### src/rtl/ram_ctrl_8x16_pkg.sv
// rtl/ram_ctrl_8x16_pkg.sv - shared widths, opcodes and FSM state encoding
// Purpose: common definitions for the 8x16 RAM controller and its memory.
// Ports: none (package).
package ram_ctrl_8x16_pkg;

  localparam int ADDR_W = 3;
  localparam int DATA_W = 16;

  localparam logic [1:0] OP_READ  = 2'b00;
  localparam logic [1:0] OP_WRITE = 2'b01;
  localparam logic [1:0] OP_FILL  = 2'b10;
  localparam logic [1:0] OP_RSVD  = 2'b11;

  typedef enum logic [2:0] {
    ST_IDLE  = 3'd0,
    ST_READ  = 3'd1,
    ST_WRITE = 3'd2,
    ST_FILL  = 3'd3,
    ST_RESP  = 3'd4
  } state_t;

endpackage

### src/rtl/ram_ctrl_8x16.sv
// rtl/ram_ctrl_8x16.sv - request/response controller for an 8x16 RAM
// Purpose: accepts read/write/fill requests, drives the RAM strobes and returns
//          one response per request; opcode 11 answers with an error flag only.
// Ports: clk, rst (sync, active-high);
//        req_valid/req_ready/req_op/req_addr/req_wdata request channel;
//        resp_valid/resp_ready/resp_rdata/resp_err response channel;
//        mem_cs/mem_rw/mem_addr/mem_din to RAM, mem_dout from RAM.
module ram_ctrl_8x16
  import ram_ctrl_8x16_pkg::*;
(
  input  logic              clk,
  input  logic              rst,
  input  logic              req_valid,
  output logic              req_ready,
  input  logic [1:0]        req_op,
  input  logic [ADDR_W-1:0] req_addr,
  input  logic [DATA_W-1:0] req_wdata,
  output logic              resp_valid,
  input  logic              resp_ready,
  output logic [DATA_W-1:0] resp_rdata,
  output logic              resp_err,
  output logic              mem_cs,
  output logic              mem_rw,
  output logic [ADDR_W-1:0] mem_addr,
  output logic [DATA_W-1:0] mem_din,
  input  logic [DATA_W-1:0] mem_dout
);

  state_t            r_state;
  state_t            w_next;
  logic [1:0]        r_op;
  logic [ADDR_W-1:0] r_addr;
  logic [DATA_W-1:0] r_wdata;
  logic [ADDR_W-1:0] r_cnt;
  logic [DATA_W-1:0] r_rdata;
  logic [ADDR_W-1:0] r_mem_addr;

  logic              w_accept;
  logic              w_mem_cs;
  logic              w_mem_rw;
  logic [ADDR_W-1:0] w_mem_addr;
  logic [DATA_W-1:0] w_mem_din;

  assign w_accept = (r_state == ST_IDLE) && req_valid;

  always_comb begin
    w_next     = r_state;
    w_mem_cs   = 1'b0;
    w_mem_rw   = 1'b0;
    w_mem_din  = '0;
    w_mem_addr = r_mem_addr;  // address bus holds its last value when idle
    case (r_state)
      ST_IDLE: begin
        if (req_valid) begin
          case (req_op)
            OP_READ:  w_next = ST_READ;
            OP_WRITE: w_next = ST_WRITE;
            OP_FILL:  w_next = ST_FILL;
            default:  w_next = ST_RESP;
          endcase
        end
      end
      ST_READ: begin
        w_mem_cs   = 1'b1;
        w_mem_addr = r_addr;
        w_next     = ST_RESP;
      end
      ST_WRITE: begin
        w_mem_cs   = 1'b1;
        w_mem_rw   = 1'b1;
        w_mem_addr = r_addr;
        w_mem_din  = r_wdata;
        w_next     = ST_RESP;
      end
      ST_FILL: begin
        w_mem_cs   = 1'b1;
        w_mem_rw   = 1'b1;
        w_mem_addr = r_cnt;
        w_mem_din  = r_wdata;
        if (r_cnt == ADDR_W'(7)) begin
          w_next = ST_RESP;
        end
      end
      ST_RESP: begin
        if (resp_ready) begin
          w_next = ST_IDLE;
        end
      end
      default: w_next = ST_IDLE;
    endcase
  end

  always_ff @(posedge clk) begin
    if (rst) begin
      r_state    <= ST_IDLE;
      r_op       <= OP_READ;
      r_addr     <= '0;
      r_wdata    <= '0;
      r_cnt      <= '0;
      r_rdata    <= '0;
      r_mem_addr <= '0;
    end else begin
      r_state    <= w_next;
      r_mem_addr <= w_mem_addr;
      if (w_accept) begin
        r_op    <= req_op;
        r_addr  <= req_addr;
        r_wdata <= req_wdata;
        r_cnt   <= '0;
        r_rdata <= '0;  // non-read responses carry zero data
      end
      if (r_state == ST_READ) begin
        r_rdata <= mem_dout;
      end
      if (r_state == ST_FILL) begin
        r_cnt <= r_cnt + ADDR_W'(1);
      end
    end
  end

  assign req_ready  = (r_state == ST_IDLE);
  assign resp_valid = (r_state == ST_RESP);
  assign resp_rdata = r_rdata;
  // The latched opcode is cleared on reset, so this reads 0 until a reserved op arrives.
  assign resp_err   = (r_op == OP_RSVD);
  assign mem_cs     = w_mem_cs;
  assign mem_rw     = w_mem_rw;
  assign mem_addr   = w_mem_addr;
  assign mem_din    = w_mem_din;

endmodule

### config.mk
export PLATFORM = ihp-sg13g2
export DESIGN_NAME = ram_ctrl_8x16
export DESIGN_NICKNAME = d
export VERILOG_FILES = /design/src/rtl/ram_ctrl_8x16_pkg.sv /design/src/rtl/ram_ctrl_8x16.sv
export SDC_FILE = /design/constraint.sdc
export NUM_CORES = 1
export LEC_CHECK = 0
export BUFFER_PORTS_ARGS = -buffer_cell sg13g2_buf_2
export CAP_MARGIN = 20
export CORE_UTILIZATION = 25
export DETAILED_ROUTE_END_ITERATION = 8
export SYNTH_ARGS = -nofsm -noshare
export SYNTH_HDL_FRONTEND = slang
export SYNTH_SLANG_ARGS = --single-unit
### constraint.sdc
create_clock -name clk -period 1 [get_ports clk]
set_input_delay 0.15 -clock clk [delete_from_list [all_inputs] [get_ports clk]]
set_output_delay 0.15 -clock clk [all_outputs]
set_load 0.01 [all_outputs]
==> impl_metrics.ini, run 1 <==
[critical_path]
crit_start = r_state[1]
cp-start-kind = flip-flop
crit_type = flip-flop to output pin
crit_fanout = 4
crit_required_ns = 0.85
r2r-start = r_state[2]
endpoint_kind = output pin
arrival_ns = 0.97

[min_path]
min_from = mem_dout[13]
hold_class = input port to flip-flop

[global_route]
gr-total-overflow = 0
grt_max_degree = 9
grt_use_total = 0.0495
grt_pass1_vias = 2474
grt_pass1_wl_um = 15900
antenna_found_initial = 0

[synth]
synth_cell_type_count = 30
synth-main-ff-cell = dfrbpq_1
synth_area_per_cell_um2 = 16.2
synthCells = 275
ys_ff_latch = 46
yosys.area.top_type = dfrbpq_1
ys_top_cells_by_area = dfrbpq_1, nand3_1, o21ai_1, a21oi_1, buf_8
yosys.area.top_type_share = 0.505
yosys_warnings = 1
yosysSeqAreaShare = 0.505
synth_area_um2 = 4460

[power]
powerDensity_nw_per_um2 = 675
ir_drop_uv = 11000
p_total_mw = 4.45
power_leakage_nw = 701

[layout]
num_antenna_cells = 0
fin_nets = 495
drive_gt1_frac = 0.308
fin_cells = 454
n_fill_cell = 1087
area_delta_synth_final_pct = 47.6

[run]
cap_violations = 0

[sta]
min_period_ns = 1.12
period_share = 1.12
final_hold_viol_count = 0
drv_fanout = 0
relSlewSlack = 0.936
fin_ws_ns = -0.118
fmax_mhz = 895
setup_viol = 41
grt_setup_unrepaired = yes
finalMaxSlewViolations = 0
worst_pin_slew_ns = 0.161
fin_skew_ns = 0.00517

[die]
initial_core_util = 0.261
die_w_um = 169
dieArea_um2 = 28400
nWellTaps = 0
row_count = 34
ioPinCount = 81
core_region_area_um2 = 17100
die_h_um = 169

[drt]
drtIter0Drc = 151
ant_nets = 0
route.final.wire_length_um = 10700
route.detailed.drc = 0
avgViaCountPerCell = 5.30
drt-wirelength-per-cell_um = 23.5
dr_total_vias = 2408
metal3_length_um = 4820
dr.pass1.iters = 4
drt-metal2-wl_um = 5530
wl_metal4_um = 324

[placement]
dp_hpwl_um = 7990
dp_cells = 415
place.gp.congestion = 0.548
port_buffers = 80

[clock_tree]
cts_tree = done
htreeDepth = 3
clkSlewWorstSetupHoldPaths_ns = 0.05
cts_root_buf = buf_4
hold_buffers = 0
clock_latency_ns = 0.23
clock_path_buffers = 2
numCtsBuffers = 9
cts.sinks = 46

[outcome]
status = finished with violations
violations = negative setup slack
final cells by class:
class / instances / area, µm² / area share
sequential: 46 / 2260 / 0.343
multi-input combinational: 179 / 1730 / 0.263
inverter: 25 / 149 / 0.0226
clock buffer: 9 / 131 / 0.0198
timing repair buffer: 147 / 1970 / 0.299
tie: 46 / 334 / 0.0507
clock inverter: 2 / 10.9 / 0.00165
cells in the mapped netlist (3+ instances only):
master / instances
dfrbpq_1: 46
nand3_1: 46
o21ai_1: 46
inv_1: 24
a21oi_1: 23
and2_1: 18
buf_1: 8
buf_4: 7
buf_8: 7
nand2b_1: 5
nand3b_1: 5
nor2b_1: 5
or2_1: 5
a21o_1: 3
a22oi_1: 3
nor2_1: 3
or3_1: 3
metal layers:
metal / up-vias / part of all wire / global-route usage
Metal1: 1288 / - / -
Metal2: 1068 / 0.52 / 0.122
Metal3: 52 / 0.45 / 0.0800
Metal4: 0 / 0.030 / 0.000960
Metal5: - / 0 / 0
final timing paths:
| kind | end | cells past startpoint | slack, ns |
|---|---|---|---|
| min | resp_rdata[13] | 3 | 0.08 |
| min reg2reg | resp_rdata[10] | 2 | 0.30 |
| max reg2reg | r_wdata[9] | 8 | -0.07 |
| max | mem_addr[1] | 5 | -0.12 |
layout by cell type, fill, tap and decap left out, drive strengths merged:
master	count
dfrbpq	46
a21o	3
nand2b	5
or2	5
xnor2	2
nor4	2
buf	156
a221oi	2
tiehi	46
and3	1
nor3	1
o21ai	46
nand3	46
nand4	1
a22oi	3
a21oi	23
inv	27
and2	18
nor2	4
nand3b	5
xor2	2
nand2	1
nor2b	6
or3	3
state kept, by name, summed over array words and instances, names as in the netlist:
name	flops
r_op	2
resp_rdata	16
r_addr	3
r_wdata	16
r_cnt	3
r_mem_addr	3
r_state	3
kinds of logic after synthesis:
group	synth area share
xor gates and xnor gates	0.0130
buffers and inverters	0.110
AOI/OAI and AO/OA	0.163
and+or+nand+nor	0.207
other	0.00163
DFF	0.505
stage by stage:
step	setup TNS [ns]	instance area [µm²]	util	hold slack [ns]	setup slack, ns
2_1_floorplan	0	4790	-	0.249	0.124
3_3_place_gp	0	5530	0.323	0.288	0.0379
3_5_place_dp	0	5530	0.323	0.288	0.00562
4_1_cts	-2.42	6110	0.357	0.0693	-0.138
5_1_grt	-5.62	6580	0.385	0.0603	-0.198
6_report	-2.59	6580	0.385	0.0823	-0.118
power by group:
| group | internal, mW | switching, mW |
|---|---|---|
| Clock | 0.337 | 0.421 |
| Sequential | 2.60 | 0.0378 |
| Combinational | 0.645 | 0.401 |
worst max-delay path, cell delays in order, from the launching register on:
cell,delay (ns)
dfrbpq_2,0.21
buf_8,0.08
xnor2_1,0.14
o21ai_1,0.10
a22oi_1,0.09
buf_2,0.11
timing repair:
action,in CTS,in global routing
setup buffers,17,12
gates resized for setup,47,35
pin swaps,14,35
endpoints found under the setup margin,24,65
No activity file was read; power rests on OpenSTA's default activity.
==> inputs of run 2 (changes only) <==
--- a/config.mk
+++ b/config.mk
@@ -9,6 +9,7 @@
 export CAP_MARGIN = 20
 export CORE_UTILIZATION = 25
 export DETAILED_ROUTE_END_ITERATION = 8
+export SKIP_LAST_GASP = 1
 export SYNTH_ARGS = -nofsm -noshare
 export SYNTH_HDL_FRONTEND = slang
 export SYNTH_SLANG_ARGS = --single-unit
==> constraint.sdc (replaced) <==
create_clock -name clk -period 0.9 [get_ports clk]
set_input_delay 0.135 -clock clk [delete_from_list [all_inputs] [get_ports clk]]
set_output_delay 0.135 -clock clk [all_outputs]
set_load 0.01 [all_outputs]
==> impl_metrics.ini, run 2 (synthesis gave the netlist of run 1 again) <==
[run]
cap_violations = 0

[drt]
ant_nets = 0
avgViaCountPerCell = 5.34
drt-wirelength-per-cell_um = 24.0
route.final.wire_length_um = 11000
route.detailed.drc = 0
dr_total_vias = 2446
dr.pass1.iters = 4
drtIter0Drc = 92

[sta]
grt_setup_unrepaired = yes
relSlewSlack = 0.917
worst_pin_slew_ns = 0.209
drv_fanout = 0
setup_viol = 69
setup_tns_ns = -9.56
fin_ws_ns = -0.216
finalMaxSlewViolations = 0
fmax_mhz = 896
period_share = 1.24
final_hold_viol_count = 0
fin_skew_ns = 0.00736
min_period_ns = 1.12

[layout]
num_antenna_cells = 0
seqCellArea_um2 = 2260
n_fill_cell = 1094
fin_area_um2 = 6600
post-route-util = 0.386
fin_nets = 499
multi_input_area_um2 = 1750
fin_cells = 458
final_cell_mix = buf_2, o21ai_1, nand3_1, tiehi, dfrbpq_1
layout_commonest_cell = buf_2
drive_gt1_frac = 0.323
area_delta_synth_final_pct = 48.0

[placement]
pre_cts_ws_ns = -0.0668
place.gp.congestion = 0.541
dp_hpwl_um = 8260
dp_cells = 421
port_buffers = 80
place_area_um2 = 5680

[clock_tree]
cts_tree = done
clkSlewWorstSetupHoldPaths_ns = 0.05
htreeDepth = 3
cts.sinks = 46
clock_path_buffers = 2
clock_latency_ns = 0.23
numCtsBuffers = 9
cts_root_buf = buf_4

[critical_path]
crit_chain = buf_1 > nor2b_2 > buf_8 > buf_1 > and2_1 > buf_2
crit_required_ns = 0.76
max_stage_delay_ns = 0.21
endpoint_kind = output pin
critPathMostFrequentCell = buf_1
crit_type = flip-flop to output pin
crit_fanout = 5
arrival_ns = 0.98
cp-start-kind = flip-flop
slowest_stage = dfrbpq_2

[power]
ir_drop_uv = 14600
powerDensity_nw_per_um2 = 731
power_leakage_nw = 701

[outcome]
status = finished with violations
violations = negative setup slack

[global_route]
antenna_found_initial = 0
gr-total-overflow = 0
grt_use_total = 0.0523
grt_pass1_wl_um = 16700
grt_pass1_vias = 2538
grt_max_degree = 9

[die]
core_region_area_um2 = 17100
initial_core_util = 0.261
nWellTaps = 0
ioPinCount = 81
die_h_um = 169
dieArea_um2 = 28400
row_count = 34
die_w_um = 169

[min_path]
hold_class = input port to flip-flop
==> run 2: cell count changes in the layout (fill, tap and decap cells not counted), sizes merged <==
cell	previous run	this run
buf	156	160
==> run 2: worst paths after layout <==
path,startpoint,endpoint,slack [ns],cells after the start
worst max register to register,r_state[1],resp_rdata[3],-0.16,8
worst min-delay path,req_wdata[1],r_wdata[1],0.07,3
worst min register to register,r_op[0],r_op[0],0.30,2
worst max-delay path,r_state[1],mem_din[1],-0.22,6
==> run 2: final cells by class <==
type | instances | area share
flip-flops and latches | 46 | 0.342
repair buffers | 151 | 0.298
multi-input cells | 179 | 0.265
tie cells | 46 | 0.0506
inverters | 25 | 0.0225
clock buffers | 9 | 0.0198
clock inverters | 2 | 0.00165
==> run 2: worst max-delay path: cells and delay by family, from the launching register on <==
kind	cells	cell delay (ns)
AND/OR/NAND/NOR	2	0.20
flip-flops	1	0.21
buffers and inverters	4	0.33
==> run 2: through the flow <==
step	power, mW	hold WS (ns)
6_report	4.83	0.0727
5_1_grt	5.05	0.0440
4_1_cts	4.79	0.0582
3_5_place_dp	3.63	0.289
3_3_place_gp	3.62	0.287
2_1_floorplan	3.37	0.234
==> run 2: where the power goes <==
group | total, mW | switching, mW | internal [mW]
sequential | 2.94 | 0.0426 | 2.89
clock | 0.850 | 0.475 | 0.375
combinational | 1.04 | 0.423 | 0.617
total | 4.83 | 0.940 | 3.89
==> run 2: per-layer routing <==
metal	vias up	routed length [µm]	track usage
Metal2	1117	5900	0.128
Metal4	0	130	0
Metal3	29	4970	0.0858
Metal1	1300	-	-
Metal5	-	0	0
==> run 2: repair_timing <==
action	in CTS	in global routing
hold buffers	0	0
gates cloned	0	0
endpoints found under the setup margin	62	69
hold endpoints to repair	0	0
pin swaps	45	29
setup buffers	16	10
gates resized for setup	39	27
==> inputs of run 3 (changes only) <==
--- a/config.mk
+++ b/config.mk
@@ -7,6 +7,7 @@
 export LEC_CHECK = 0
 export BUFFER_PORTS_ARGS = -buffer_cell sg13g2_buf_2
 export CAP_MARGIN = 20
+export CORE_MARGIN = 25
 export CORE_UTILIZATION = 25
 export DETAILED_ROUTE_END_ITERATION = 8
 export SKIP_LAST_GASP = 1
==> impl_metrics.ini, run 3 (synthesis gave the netlist of run 1 again) <==
[outcome]
status = finished with violations
violations = negative setup slack

[drt]
dr_total_vias = 2419
drtIter0Drc = 142
route.final.wire_length_um = 11100
route.detailed.drc = 0
ant_nets = 0
dr.pass1.iters = 4
drt-wirelength-per-cell_um = 24.4
avgViaCountPerCell = 5.29

[critical_path]
endpoint_kind = output pin
cp-endpoint = mem_din[5]
arrival_ns = 0.96
crit_type = flip-flop to output pin
r2r-start = r_state[2]
r2r_end = r_cnt[1]
cp-start-kind = flip-flop
crit_required_ns = 0.76
reg2reg_depth = 8
crit_start = r_state[2]
r2r_slack_ns = -0.18
crit_fanout = 8

[run]
cap_violations = 0

[global_route]
gr-total-overflow = 0
grt_pass1_vias = 2549
antenna_found_initial = 0
grt_max_degree = 9
grt_use_total = 0.0446
grt_pass1_wl_um = 16800

[layout]
fin_nets = 498
area_delta_synth_final_pct = 48.2
layout_commonest_cell = buf_2
post-route-util = 0.387
fin_cells = 457
num_antenna_cells = 0
final_cell_mix = buf_2, o21ai_1, nand3_1, tiehi, dfrbpq_1
n_fill_cell = 1073
fin_area_um2 = 6610
drive_gt1_frac = 0.313

[power]
powerDensity_nw_per_um2 = 738
p_sw_mw = 0.931
switching_share = 0.191
ir_drop_uv = 5480
combinationalPowerShare = 0.229
power_leakage_nw = 705
seqPwrFrac = 0.601
internal_power_mw = 3.95
p_clk_frac = 0.170
p_total_mw = 4.88

[sta]
final_hold_viol_count = 0
fmax_mhz = 911
relSlewSlack = 0.939
drv_fanout = 0
min_period_ns = 1.10
worst_pin_slew_ns = 0.154
fin_ws_ns = -0.197
grt_setup_unrepaired = yes
fin_skew_ns = 0.00612
finalMaxSlewViolations = 0
setup_tns_ns = -6.68
setup_viol = 69
period_share = 1.22

[clock_tree]
cts_root_buf = buf_4
numCtsBuffers = 9
clkSlewWorstSetupHoldPaths_ns = 0.05
clock_latency_ns = 0.23
cts_tree = done
hold_buffers = 0
clock_path_buffers = 2
htreeDepth = 3
cts.sinks = 46

[die]
ioPinCount = 81
dieArea_um2 = 33700
die_h_um = 184
die_w_um = 184
initial_core_util = 0.261
core_region_area_um2 = 17100
row_count = 34
nWellTaps = 0

[min_path]
hold_class = input port to flip-flop

[placement]
place_area_um2 = 5640
place.gp.congestion = 0.549
dp_hpwl_um = 8700
port_buffers = 80
dp_cells = 422
## run 3: changes by cell type in the layout (fill, tap and decap cells not counted), sizes merged
cell / before / now
buf: 160 / 159
## run 3: layout make-up
class	instances	area, µm²	share of cell area
inverter	25	151	0.0228
timing repair buffer	150	1990	0.302
sequential	46	2260	0.342
clock inverter	2	10.9	0.00165
clock buffer	9	131	0.0198
tie	46	334	0.0505
multi-input combinational	179	1730	0.262
## run 3: timing repair
action                                  4_1_cts  5_1_grt
pin swaps                                    21       48
endpoints found under the setup margin       57       69
setup buffers                                23        6
gates cloned                                  0        0
resized for setup                            36       40
## run 3: how the worst min path moves through the flow
stage / slack, ns / startpoint / depth (start not counted) / to
after floorplan: 0.23 / mem_dout[0] / 2 / resp_rdata[0]
after global placement: 0.29 / resp_rdata[0] / 2 / resp_rdata[0]
after detailed placement: 0.29 / resp_rdata[1] / 2 / resp_rdata[1]
after CTS: 0.06 / mem_dout[13] / 3 / resp_rdata[13]
after global routing: 0.04 / mem_dout[6] / 3 / resp_rdata[6]
final: 0.07 / mem_dout[2] / 3 / resp_rdata[2]
## run 3: stage by stage
| stage | setup slack [ns] | hold WS [ns] |
|---|---|---|
| 2_1_floorplan | 0.0395 | 0.234 |
| 3_3_place_gp | 0.0161 | 0.289 |
| 6_report | -0.197 | 0.0666 |
| 4_1_cts | -0.218 | 0.0551 |
| 5_1_grt | -0.278 | 0.0391 |
| 3_5_place_dp | -0.0288 | 0.290 |
## run 3: worst max-delay path: stages, from the launching register on
cell and delay (ns):
dfrbpq_2 0.21, buf_8 0.08, nor2b_2 0.09, buf_8 0.11, buf_16 0.07, and2_1 0.09, buf_2 0.09
## run 3: routing by layer
metal / wire [µm] / share of wire / global-route usage / vias up
Metal3: 5190 / 0.47 / 0.0748 / 64
Metal4: 399 / 0.036 / 0.00186 / 0
Metal1: - / - / - / 1297
Metal2: 5540 / 0.50 / 0.105 / 1058
Metal5: 0 / 0 / 0 / -
## run 3: power groups by stage
stage / sequential [mW] / combinational [mW] / clock [mW]
floorplan: 2.96 / 0.405 / 0
global placement: 2.97 / 0.628 / 0
detailed placement: 2.97 / 0.639 / 0
CTS: 2.93 / 0.824 / 0.872
global route: 2.94 / 1.19 / 0.952
finish: 2.94 / 1.12 / 0.831
